## src/rtl/cpu_pkg.sv

```systemverilog
// Shared definitions for the instruction fetch path.
// Contents: fetch FSM state encoding, the HALT opcode value, the two-byte
// opcode prefix, and a helper that classifies an opcode byte.
package cpu_pkg;

    typedef enum logic [1:0] {
        FETCH_OP  = 2'd0,
        FETCH_IMM = 2'd1,
        HALT      = 2'd2
    } fetch_state_t;

    localparam logic [7:0] HALT_OPCODE     = 8'hFF;
    localparam logic [1:0] TWO_BYTE_PREFIX = 2'b10;

    // 8'hFF has top bits 2'b11, so it can never be mistaken for a two-byte opcode.
    function automatic logic is_two_byte(input logic [7:0] op);
        return op[7:6] == TWO_BYTE_PREFIX;
    endfunction

endpackage

```

## src/rtl/pc_register.sv

```systemverilog
// 8-bit program counter with load / increment / hold.
// Ports:
//   clk, rst_n  - clock, asynchronous active-low reset (loads RESET_VALUE)
//   load        - load load_value (wins over inc)
//   load_value  - value loaded when load=1
//   inc         - increment by one, modulo 256
//   pc          - current counter value
module pc_register #(
    parameter logic [7:0] RESET_VALUE = 8'h00
) (
    input  logic       clk,
    input  logic       rst_n,
    input  logic       load,
    input  logic [7:0] load_value,
    input  logic       inc,
    output logic [7:0] pc
);

    // NOTE: sequential state uses non-blocking assignments so every register
    // samples its inputs from before the edge, independent of statement order.
    always_ff @(posedge clk or negedge rst_n) begin
        if (!rst_n) begin
            pc <= RESET_VALUE;
        end else if (load) begin
            pc <= load_value;
        end else if (inc) begin
            pc <= pc + 8'd1;  // wraps 8'hFF -> 8'h00
        end
    end

endmodule

```

## src/rtl/fetch_unit.sv

```systemverilog
// Instruction fetch unit: reads one byte per cycle from a combinational
// instruction memory, assembles one- and two-byte instructions and hands them
// to decode over a Valid/Ready handshake. 8'hFF halts fetching until a redirect.
// Ports:
//   Clk, Rst_N        - clock, asynchronous active-low reset
//   Address           - byte address to instruction memory (always the PC)
//   Instruction       - byte returned by memory at Address, same cycle
//   Ready             - decode accepts the output when Valid && Ready
//   Redirect          - branch/jump taken; highest priority event
//   Redirect_Target   - new PC when Redirect=1
//   Valid             - Opcode/Operand/Fetch_PC hold a complete instruction
//   Opcode, Operand   - instruction byte and immediate (8'h00 if one-byte)
//   Fetch_PC          - address of the opcode byte
//   Halted            - HALT instruction fetched and no redirect since
module fetch_unit
    import cpu_pkg::*;
#(
    parameter logic [7:0] RESET_PC = 8'h00
) (
    input  logic       Clk,
    input  logic       Rst_N,
    output logic [7:0] Address,
    input  logic [7:0] Instruction,
    input  logic       Ready,
    input  logic       Redirect,
    input  logic [7:0] Redirect_Target,
    output logic       Valid,
    output logic [7:0] Opcode,
    output logic [7:0] Operand,
    output logic [7:0] Fetch_PC,
    output logic       Halted
);

    fetch_state_t state;
    logic [7:0]   pc;
    logic [7:0]   pend_opcode;  // opcode byte of a two-byte instruction in flight
    logic [7:0]   pend_pc;
    logic         slot_free;
    logic         pc_inc;

    assign Address   = pc;
    assign slot_free = !Valid || Ready;

    // The PC advances on every byte consumed; a HALT opcode is presented but
    // not stepped over, and a redirect overrides everything.
    // NOTE: always_comb assigns a default first so every path drives pc_inc
    // and no latch is inferred.
    always_comb begin
        pc_inc = 1'b0;
        if (!Redirect) begin
            unique case (state)
                FETCH_OP:  pc_inc = slot_free && (Instruction != HALT_OPCODE);
                FETCH_IMM: pc_inc = 1'b1;
                default:   pc_inc = 1'b0;
            endcase
        end
    end

    pc_register #(
        .RESET_VALUE(RESET_PC)
    ) u_pc (
        .clk        (Clk),
        .rst_n      (Rst_N),
        .load       (Redirect),
        .load_value (Redirect_Target),
        .inc        (pc_inc),
        .pc         (pc)
    );

    always_ff @(posedge Clk or negedge Rst_N) begin
        if (!Rst_N) begin
            state       <= FETCH_OP;
            Valid       <= 1'b0;
            Opcode      <= 8'h00;
            Operand     <= 8'h00;
            Fetch_PC    <= RESET_PC;
            Halted      <= 1'b0;
            pend_opcode <= 8'h00;
            pend_pc     <= RESET_PC;
        end else if (Redirect) begin
            // Any presented instruction is consumed or dropped; a pending
            // opcode is abandoned simply by leaving FETCH_IMM.
            state  <= FETCH_OP;
            Valid  <= 1'b0;
            Halted <= 1'b0;
        end else begin
            unique case (state)
                FETCH_OP: begin
                    if (slot_free) begin
                        if (Instruction == HALT_OPCODE) begin
                            Opcode   <= Instruction;
                            Operand  <= 8'h00;
                            Fetch_PC <= pc;
                            Valid    <= 1'b1;
                            Halted   <= 1'b1;
                            state    <= HALT;
                        end else if (is_two_byte(Instruction)) begin
                            pend_opcode <= Instruction;
                            pend_pc     <= pc;
                            Valid       <= 1'b0;
                            state       <= FETCH_IMM;
                        end else begin
                            Opcode   <= Instruction;
                            Operand  <= 8'h00;
                            Fetch_PC <= pc;
                            Valid    <= 1'b1;
                        end
                    end
                end
                // Valid is always low here, so the slot is free by construction.
                FETCH_IMM: begin
                    Opcode   <= pend_opcode;
                    Operand  <= Instruction;
                    Fetch_PC <= pend_pc;
                    Valid    <= 1'b1;
                    state    <= FETCH_OP;
                end
                HALT: begin
                    if (Valid && Ready) begin
                        Valid <= 1'b0;
                    end
                end
                default: state <= FETCH_OP;
            endcase
        end
    end

endmodule

```

## config.mk

```make
export PLATFORM = asap7
export DESIGN_NAME = fetch_unit
export DESIGN_NICKNAME = d
export VERILOG_FILES = /design/src/rtl/cpu_pkg.sv /design/src/rtl/pc_register.sv /design/src/rtl/fetch_unit.sv
export SDC_FILE = /design/constraint.sdc
export NUM_CORES = 1
export LEC_CHECK = 0
export ABC_AREA = 0
export BUFFER_PORTS_ARGS = -buffer_cell BUFx4_ASAP7_75t_R
export CELL_PAD_IN_SITES_DETAIL_PLACEMENT = 1
export CELL_PAD_IN_SITES_GLOBAL_PLACEMENT = 1
export CORE_UTILIZATION = 40
export CORNER = TC
export CTS_CLUSTER_DIAMETER = 30
export DETAILED_ROUTE_END_ITERATION = 8
export GPL_TIMING_DRIVEN = 1
export PLACE_DENSITY = 0.78
export RECOVER_POWER = 25
export SYNTH_ARGS = -nofsm -noshare
export SYNTH_HDL_FRONTEND = slang
export SYNTH_HIERARCHICAL = 1
export SYNTH_MINIMUM_KEEP_SIZE = 0
export SYNTH_SLANG_ARGS = --single-unit
```

## constraint.sdc

```tcl
# times in ps, capacitances in fF
create_clock -name Clk -period 400 [get_ports Clk]
set_input_delay 80 -clock Clk [delete_from_list [all_inputs] [get_ports Clk]]
set_output_delay 80 -clock Clk [all_outputs]
set_load 2 [all_outputs]
```

==> results.md, run 1 <==
- Outcome: finished clean
- Seq/Total Area, Yosys: 0.494
- DR pass1 iterations: 4
- CTS tree: done
- Yosys cell types: 30
- Detailed Route WL: 903 um
- Clock transition at path regs: 48 ps
- Ys async rst share: 1.00
- Worst slew pin tran: 235 ps
- Worst setup EP type: flop
- Cell with the most instances after synthesis: INVx1
- Number of global-route vias before repair: 2,834
- Max-slew violations: 0
- Number of cell rows: 36
- Grt M3 use: 0.148
- Crit path kind: reg2reg
- Element type at the critical path start: flop
- First-pass GRT wire length: 1440 um
- IO Port Bufs: 53
- Post-Syn Area: 39.9 sq um
- Fmax: 3070 MHz
- I/O pin cnt: 54
- Initial core utilization: 0.413
- Comb pwr share: 0.336
- Die height: 12.0 um
- Post-synth top area share: 0.494
- Post-Synthesis Cells: 282
- Hold Crit Class: in2reg
- Critical path arrival: 366 ps
- Final Skew: 7.80 ps
- Syn Area/Cell: 0.142 sq um
- Fin. Hold Viols: 0
- Gr usage total: 0.0765
- Share of layout cells above drive strength 1: 0.293
- Prevailing post-synth register cell: DFFASRHQNx1
- Data required, critical path: 441 ps
- Ant diodes: 0
- Nets: 401
- TNS Setup: 0 ps
- ANT nets after route: 0
- Hold buffers post-CTS: 0
- Post-cts sizing count: 0
- Area growth, synth to finish: 23.6%
- Period utilization: 0.814
- Placed cell area: 48.7 sq um
- Largest area contributor in the netlist: DFFASRHQNx1
- YS warnings: 33
- 1st-iter DRT viols: 124
- Core Util, Final: 0.511
- Most instantiated cells after synthesis: 57 x INVx1, 52 x DFFASRHQNx1, 32 x AO21x1
- P_int: 0.238 mW
- Die extent in x: 12.0 um
- Slowest-stage cell, CP: DFFASRHQNx1
- TritonCTS Buffers: 5
- Synth Register Bits: 52
- DRC: 0
- Cell Chain, Critical Path: BUFx3 > OAI21x1 > AO21x2 > AOI21x1 > OA21x2
- Max Root-Sink Buffers: 2
- Root buf cell: BUFx2
- GR peak layer: M2
- Worst skew pair latency: 59 ps
- Routability Congestion: 0.556
- Via count: 2,960
- DPL Wire Length: 634 um
- H-tree levels: 2
- DR WL/cell: 1.99 um
- Slew HR: 0.266
- Sw frac: 0.327
- Die area: 144 sq um
- RSZ-0062 raised after global routing: no
- Setup slack after placement: 56.9 ps
- M2 Use GR: 0.186
- Pleak: 32.9 nW
- Net Switching: 0.116 mW
- M4 usage: 0.0187
- Post-CTS setup buffer count: 0
- Area contributors post-synth: DFFASRHQNx1 49%, AO21x1 7.0%, INVx1 6.2%, AO221x1 5.8%, OA21x2 4.3%
- Max_cap viols: 0
- Clock power share: 0.214
- Part of the power in registers: 0.450
- Final Critical Period: 326 ps
- Largest net degree at the start of global routing: 53
- Post-Layout Inst Area: 49.4 sq um
- Peak VDD IR: 2030 uV
- Vias/cell: 6.52
- GRT overflow: 0
- Core area: 96.6 sq um
- Post-route setup slack: 74.3 ps
- Crit path max fanout: 20
- Delay of the slowest cell on the worst path: 76 ps
- Clock sink total: 52
- PwrDens: 7160 nW/um^2
- Final setup vio count: 0
==> cell type report <==
| class | count | area, sq um |
|---|---|---|
| Tap cell | 72 | 2.10 |
| Sequential cell | 52 | 19.7 |
| Fill cell | 669 | 47.2 |
| Clock inverter | 1 | 0.0729 |
| Multi-Input combinational cell | 155 | 16.3 |
| Tie cell | 52 | 2.27 |
| Inverter | 57 | 2.49 |
| Clock buffer | 7 | 0.642 |
| Timing Repair Buffer | 58 | 5.82 |
==> per-layer routing <==
layer	wire [um]	part of all wire
M7	0	0
M5	28	0.031
M2	346	0.38
M3	445	0.49
M6	0	0
M4	82	0.091
==> cell families after synthesis <==
kind of cell / share of synthesized area
xor+xnor: 0.0208
simple gates: 0.139
flops: 0.494
buf+inv: 0.0971
compound gates: 0.248
other cells: 0.00219
==> layout by cell type (no fill, tap or decap), drive strengths merged <==
cell       instances
AND2               7
AND3              19
AND4               2
AO21              43
AO22               9
AO221             16
AOI21              1
BUF               65
DFFASRHQN         52
INV               58
NAND2              5
NOR2               2
OA21              17
OA211              2
OAI21              3
OR2                1
OR3               18
OR4                3
OR5                2
TIEHI             52
XNOR2              5
==> critical path, delay by kind of cell, from the launching register on <==
family	cells	cell delay, ps
flops	1	76
buf+inv	1	45
compound gates	4	183
==> stage by stage <==
stage	instances	total power [mW]	hold WS, ps
final	454	0.354	38.3
after detailed placement	446	0.283	58.0
after floorplan	332	0.242	55.0
after CTS	454	0.356	36.4
after global routing	454	0.366	34.0
after global placement	446	0.282	57.4
==> state kept, by name, summed over array words and instances (netlist names) <==
name / cells
Valid: 1
Opcode: 8
pend_pc: 8
pend_opcode: 8
state: 2
Fetch_PC: 8
u_pc/pc: 8
Operand: 8
Halted: 1
==> final timing paths <==
kind                                         start     endpoint  slack, ps  cells after the start
worst max-delay path                      state[1]  Fetch_PC[0]         74                      5
worst min-delay path            Redirect_Target[1]   u_pc/pc[1]         38                      2
worst max register to register            state[1]  Fetch_PC[0]         74                      5
worst min register to register              Halted       Halted         56                      1
max in group asynchronous                    Rst_N       Halted        289                      1
min in group asynchronous                    Rst_N    Opcode[2]         58                      1
==> power by group through the flow <==
stage	clock network, mW	registers (mW)	logic (mW)
6_report	0.0756	0.159	0.119
5_1_grt	0.0809	0.161	0.125
4_1_cts	0.0773	0.159	0.120
3_5_place_dp	0	0.164	0.119
3_3_place_gp	0	0.163	0.118
2_1_floorplan	0	0.163	0.0796
No activity file was read; power rests on OpenSTA's default activity.
==> run 2: changes to the inputs <==
--- a/config.mk
+++ b/config.mk
@@ -14,7 +14,7 @@
 export CTS_CLUSTER_DIAMETER = 30
 export DETAILED_ROUTE_END_ITERATION = 8
 export GPL_TIMING_DRIVEN = 1
-export PLACE_DENSITY = 0.78
+export PLACE_DENSITY = 0.81
 export RECOVER_POWER = 25
 export SYNTH_ARGS = -nofsm -noshare
 export SYNTH_HDL_FRONTEND = slang
==> constraint.sdc (replaced) <==
# times in ps, capacitances in fF
create_clock -name Clk -period 260 [get_ports Clk]
set_input_delay 52 -clock Clk [delete_from_list [all_inputs] [get_ports Clk]]
set_output_delay 52 -clock Clk [all_outputs]
set_load 2 [all_outputs]
==> run 2 against run 1 <==
Net effect:
- the run now ends with negative setup slack unresolved
- hold slack got worse by 25 ps
- worst setup slack worse by 90 ps
- final cell count rose by 6.4%
- clock skew fell by 2.3 ps
- global-route usage hardly changed
- critical path type unchanged
- largest power group unchanged
==> results.md, run 2 (same netlist as run 1, synthesis figures left out) <==
- Outcome: finished, violations left
- Violated checks: negative setup slack
- Initial core utilization: 0.413 (unchanged)
- Slew HR: 0.261 (-0.00464)
- Post-route setup slack: -15.5 ps (-89.8 ps)
- IO Port Bufs: 53 (unchanged)
- GRT overflow: 0 (unchanged)
- CTS tree: done
- PwrDens: 10,500 nW/um^2 (+47%)
- FILL cells: 741 (+11%)
- Peak VDD IR: 3510 uV (+73%)
- Setup slack after placement: -32.0 ps (-88.9 ps)
- Worst slew pin tran: 236 ps (+1.48 ps)
- Commonest non-fill, non-tap cell in the layout: INVx1
- ANT nets after route: 0 (unchanged)
- Crit path max fanout: 5 (-75%)
- Post-Layout Inst Area: 52.6 sq um (+6.6%)
- Area growth, synth to finish: 31.7%
- Net Switching: 0.177 mW (+53%)
- Sw frac: 0.321 (-0.00666)
- RSZ-0062 raised after global routing: yes
- Nets: 431 (+7.5%)
- Die height: 12.0 um (unchanged)
- Number of global-route vias before repair: 3,066 (+8.2%)
- CP startpoint: state[0]
- DRC: 0 (unchanged)
- DPL Wire Length: 660 um (+4.1%)
- Placed cell area: 50.9 sq um (+4.6%)
- Cell count of the worst reg-to-reg path: 7 (+2)
- Die area: 144 sq um (unchanged)
- Worst setup EP type: flop
- Share of layout cells above drive strength 1: 0.355 (+0.0620)
- Detailed Route WL: 907 um (+0.44%)
- WL M4: 78 um (-4.9%)
- Max_cap viols: 0 (unchanged)
- H-tree levels: 2 (unchanged)
- Routed wl M3: 458 um (+2.9%)
- WHS Path Cells: 2 (unchanged)
- Number of cell rows: 36 (unchanged)
- Hold Crit Class: in2reg
- Comb pwr share: 0.360 (+0.024)
- First-pass GRT wire length: 1460 um (+0.97%)
- Vias/cell: 6.47 (-0.70%)
- Gr usage total: 0.0767 (+0.000262)
- Commonest cells after routing, fill and taps aside: 53 x INVx1, 52 x DFFASRHQNx1, 52 x TIEHIx1, 52 x BUFx4, 31 x AO21x1
- Crit path kind: reg2reg
- Reg2reg end: u_pc/pc[3]
- TritonCTS Buffers: 5 (unchanged)
- Max-slew violations: 0 (unchanged)
- Period utilization: 1.06 (+0.245)
- 1st-iter DRT viols: 89 (-28%)
- Data required, critical path: 302 ps (-139 ps)
- DR pass1 iterations: 4 (unchanged)
- Root buf cell: BUFx2
- Final setup vio count: 8 (+8)
- Critical path arrival: 318 ps (-49 ps)
- Reg2Reg Launch Point: state[0]
- Core area: 96.6 sq um (unchanged)
- Reg2Reg Setup Slack: -15 ps (-90 ps)
- P_int: 0.376 mW (+58%)
- Final Skew: 5.53 ps (-2.26 ps)
- Element type at the critical path start: flop
- Pleak: 38.1 nW (+16%)
- I/O pin cnt: 54 (unchanged)
- Clock power share: 0.201 (-0.013)
- CP Capture Point: u_pc/pc[3]
- Die extent in x: 12.0 um (unchanged)
- Clock transition at path regs: 44 ps (-4 ps)
- Clock sink total: 52 (unchanged)
- Fin. Hold Viols: 0 (unchanged)
- Via count: 3,127 (+5.6%)
- Largest net degree at the start of global routing: 53 (unchanged)
- Routability Congestion: 0.548 (-1.4%)
- Worst Hold Margin: 12.8 ps (-25.5 ps)
- Max Root-Sink Buffers: 2 (unchanged)
- Final Critical Period: 275 ps (-50.2 ps)
- Fmax: 3630 MHz (+18%)
- DR WL/cell: 1.88 um (-5.6%)
- Worst skew pair latency: 57 ps (-2 ps)
- Part of the power in registers: 0.439 (-0.011)
- M2 WL: 341 um (-1.4%)
- Ant diodes: 0 (unchanged)
- Design Power: 0.553 mW (+56%)
==> run 2: worst max-delay path, stage by stage (launching register included) <==
cell         delay (ps)
DFFASRHQNx1          78
AND3x4               34
OA211x2              28
OR2x6                24
INVx5                 8
OR4x1                40
XNOR2x2              31
AO21x1               18
==> run 2: cell type report <==
type                            count  area (sq um)  area share
Clock buffer                        7         0.642      0.0122
Multi-Input combinational cell    156          16.6       0.316
Tie cell                           52          2.27      0.0432
Timing Repair Buffer               87          8.68       0.165
Tap cell                           72          2.10      0.0399
Inverter                           57          2.60      0.0493
Sequential cell                    52          19.7       0.375
==> run 2: metal layers <==
| metal | global-route usage | part of all wire |
|---|---|---|
| M4 | 0.0182 | 0.086 |
| M5 | 0.0219 | 0.031 |
| M7 | 0 | 0 |
| M3 | 0.159 | 0.50 |
| M2 | 0.175 | 0.38 |
| M6 | 0 | 0 |
==> run 2: timing repair <==
item | CTS | global route
hold endpoints to repair | 0 | 0
hold buffers | 0 | 0
endpoints found under the setup margin | 33 | 22
setup buffers | 7 | 0
resized for setup | 5 | 3
cloned | 1 | 0
pin swaps | 8 | 2
==> run 2: through the flow <==
step                      std cells  TNS, ps  utilization
after floorplan                 332     -190            -
after global placement          468     -254        0.527
after detailed placement        468     -306        0.527
after CTS                       483    -97.6        0.544
after global routing            483     -148        0.545
final                           483    -92.3        0.545
==> run 2: how the worst min path moves through the flow <==
| stage | startpoint | end | slack (ps) |
|---|---|---|---|
| floorplan | Rst_N | Fetch_PC[0] | 31 |
| global placement | Halted | Halted | 57 |
| detailed placement | Halted | Halted | 58 |
| CTS | Redirect_Target[2] | u_pc/pc[2] | 12 |
| global route | Redirect_Target[2] | u_pc/pc[2] | 9 |
| finish | Redirect_Target[2] | u_pc/pc[2] | 13 |
==> run 2: power groups by stage <==
| stage | Combinational [mW] | Sequential [mW] | Clock (mW) |
|---|---|---|---|
| 2_1_floorplan | 0.125 | 0.250 | 0 |
| 3_3_place_gp | 0.193 | 0.250 | 0 |
| 3_5_place_dp | 0.194 | 0.250 | 0 |
| 4_1_cts | 0.200 | 0.243 | 0.113 |
| 5_1_grt | 0.209 | 0.245 | 0.118 |
| 6_report | 0.199 | 0.243 | 0.111 |
==> run 3: changes to the inputs <==
--- a/config.mk
+++ b/config.mk
@@ -13,7 +13,7 @@
 export CORNER = TC
 export CTS_CLUSTER_DIAMETER = 30
 export DETAILED_ROUTE_END_ITERATION = 8
-export GPL_TIMING_DRIVEN = 1
+export GPL_TIMING_DRIVEN = 0
 export PLACE_DENSITY = 0.81
 export RECOVER_POWER = 25
 export SYNTH_ARGS = -nofsm -noshare
==> run 3 against run 2 <==
Net effect:
- the run still ends with negative setup slack unresolved
- global-route usage down 0.10 points
- power rose by 1.2%
- via count is 2.2% lower
- first-iteration DRC count fell by 17%
- worst setup slack lost 12 ps
- count of clock-buffer cells in the layout shrank 1
- utilization rose by 0.091 points
- register-to-register slack worse by 12 ps
- clock skew up 0.17 ps
- critical path type unchanged
- largest power group unchanged
==> results.md, run 3 (same netlist as run 1, synthesis figures left out) <==
- Peak VDD IR: 4080 uV (+16%)
- Element type at the critical path start: flop
- Ant diodes: 0 (unchanged)
- Number of cell rows: 36 (unchanged)
- DR WL/cell: 1.87 um (-0.36%)
- RSZ-0062 raised after global routing: yes
- Root buf cell: BUFx2
- Commonest non-fill, non-tap cell in the layout: INVx1
- Reg2Reg Setup Slack: -27 ps (-12 ps)
- PwrDens: 10,600 nW/um^2 (+1.1%)
- 1st-iter DRT viols: 74 (-17%)
- Die height: 12.0 um (unchanged)
- Pleak: 39.2 nW (+2.8%)
- Data required, critical path: 304 ps (+2 ps)
- Final setup vio count: 24 (+16)
- Initial core utilization: 0.413 (unchanged)
- GR peak layer: M2
- Commonest cells after routing, fill and taps aside: 54 x INVx1, 52 x DFFASRHQNx1, 52 x TIEHIx1, 52 x BUFx4, 31 x AO21x1
- Reg2reg end: u_pc/pc[4]
- Critical path arrival: 332 ps (+14 ps)
- Design Power: 0.560 mW (+1.2%)
- Fmax: 3480 MHz (-4.2%)
- Hold Crit Class: in2reg
- Max-slew violations: 0 (unchanged)
- Clock sink total: 52 (unchanged)
- Worst skew pair latency: 58 ps (about the same)
- DR pass1 iterations: 4 (unchanged)
- First-pass GRT wire length: 1440 um (-1.2%)
- Slew HR: 0.291 (+0.0298)
- Fin. Hold Viols: 0 (unchanged)
- Detailed Route WL: 900 um (-0.77%)
- H-tree levels: 2 (unchanged)
- Final Skew: 5.71 ps (+0.172 ps)
- DPL Wire Length: 655 um (-0.80%)
- M4 usage: 0.0185 (+0.000272)
- Die area: 144 sq um (unchanged)
- Max Root-Sink Buffers: 2 (unchanged)
- Period utilization: 1.11 (+0.0462)
- Violated checks: negative setup slack
- Vias/cell: 6.36 (-1.8%)
- Via count: 3,059 (-2.2%)
- Final Critical Period: 287 ps (+12.0 ps)
- Hold endpoint: u_pc/pc[2]
- Clock transition at path regs: 47 ps (+3 ps)
- Outcome: finished, violations left
- ANT nets after route: 0 (unchanged)
- Largest net degree at the start of global routing: 53 (unchanged)
- FILL cells: 693 (-6.5%)
- DRC: 0 (unchanged)
- WHS Path Cells: 2 (unchanged)
- Max_cap viols: 0 (unchanged)
- Finished Layout Cells: 481 (-0.41%)
- I/O pin cnt: 54 (unchanged)
- Grt M3 use: 0.160 (+0.00104)
- # placed instances: 457 (-2.4%)
- Routability Congestion: 0.527 (-3.7%)
- Hold buffers post-CTS: 0 (unchanged)
- Nets: 428 (-0.70%)
- CTS tree: done
- Number of global-route vias before repair: 2,928 (-4.5%)
- M2 Use GR: 0.168 (-0.00650)
- Min-delay src: Redirect_Target[2]
- Core area: 96.6 sq um (unchanged)
- GRT overflow: 0 (unchanged)
- Area growth, synth to finish: 31.9%
- Reg2Reg Launch Point: state[1]
- Area of the multi-input gates: 16.5 sq um (-0.79%)
- Share of layout cells above drive strength 1: 0.352 (-0.00315)
- TritonCTS Buffers: 5 (unchanged)
- FF/Latch Area: 19.7 sq um (unchanged)
- Cell count of the worst reg-to-reg path: 8 (+1)
- Worst slew pin tran: 227 ps (-9.55 ps)
- Die extent in x: 12.0 um (unchanged)
- Worst setup EP type: flop
- Post-route setup slack: -27.5 ps (-12.0 ps)
- Gr usage total: 0.0757 (-0.00102)
- IO Port Bufs: 53 (unchanged)
- Crit path kind: reg2reg
- Crit path max fanout: 5 (unchanged)
run 3: metal layers:
| layer | vias up | wire length (um) |
|---|---|---|
| M1 | 1153 | - |
| M2 | 1701 | 334 |
| M3 | 173 | 464 |
| M4 | 32 | 74 |
| M5 | 0 | 27 |
| M6 | 0 | 0 |
| M7 | - | 0 |
run 3: layout make-up:
cell class / count / share of cell area
timing repair buffer: 70 / 0.133
buffer: 15 / 0.0349
sequential: 52 / 0.374
clock inverter: 2 / 0.00304
tap: 72 / 0.0398
inverter: 57 / 0.0490
clock buffer: 6 / 0.0108
multi-input combinational: 155 / 0.313
tie: 52 / 0.0432
run 3: what timing repair did:
action,in CTS,in global routing
endpoints found under the hold margin,0,0
resized for setup,6,9
setup buffers,13,3
setup endpoints to repair,10,20
pin swaps,8,6
gates cloned,0,1
run 3: metrics by stage:
step | TNS (ps) | cell area [sq um] | utilization | worst slack [ps] | hold WS, ps
after global routing | -494 | 52.7 | 0.546 | -34.5 | 7.16
after global placement | -351 | 50.4 | 0.521 | -64.0 | 59.9
after CTS | -201 | 52.1 | 0.540 | -37.3 | 8.70
after detailed placement | -369 | 50.4 | 0.521 | -66.8 | 60.6
final | -347 | 52.7 | 0.546 | -27.5 | 10.6
after floorplan | -190 | 42.9 | - | -38.5 | 30.8
run 3: worst max-delay path by stage:
stage | startpoint | to | slack (ps) | cells after the start
2_1_floorplan | state[1] | u_pc/pc[4] | -39 | 8
3_3_place_gp | Redirect | u_pc/pc[4] | -64 | 9
3_5_place_dp | Redirect | u_pc/pc[4] | -67 | 9
4_1_cts | state[0] | u_pc/pc[4] | -37 | 8
5_1_grt | state[1] | u_pc/pc[4] | -34 | 8
6_report | state[1] | u_pc/pc[4] | -27 | 8
run 3: report_power, final:
part / internal, mW / switching, mW / total [mW] / leakage (nW)
Combinational: 0.106 / 0.0941 / 0.200 / 29.5
Clock: 0.0395 / 0.0777 / 0.117 / 0.827
Sequential: 0.231 / 0.0123 / 0.243 / 8.83
Total: 0.376 / 0.184 / 0.560 / 39.2
run 3: critical path, stage by stage, from the launching register on:
cell and delay (ps):
DFFASRHQNx1 74, BUFx3 25, AND3x4 27, OA211x2 28
OR2x6 23, INVx5 8, OR5x1 39, XNOR2x2 31
AO21x1 18
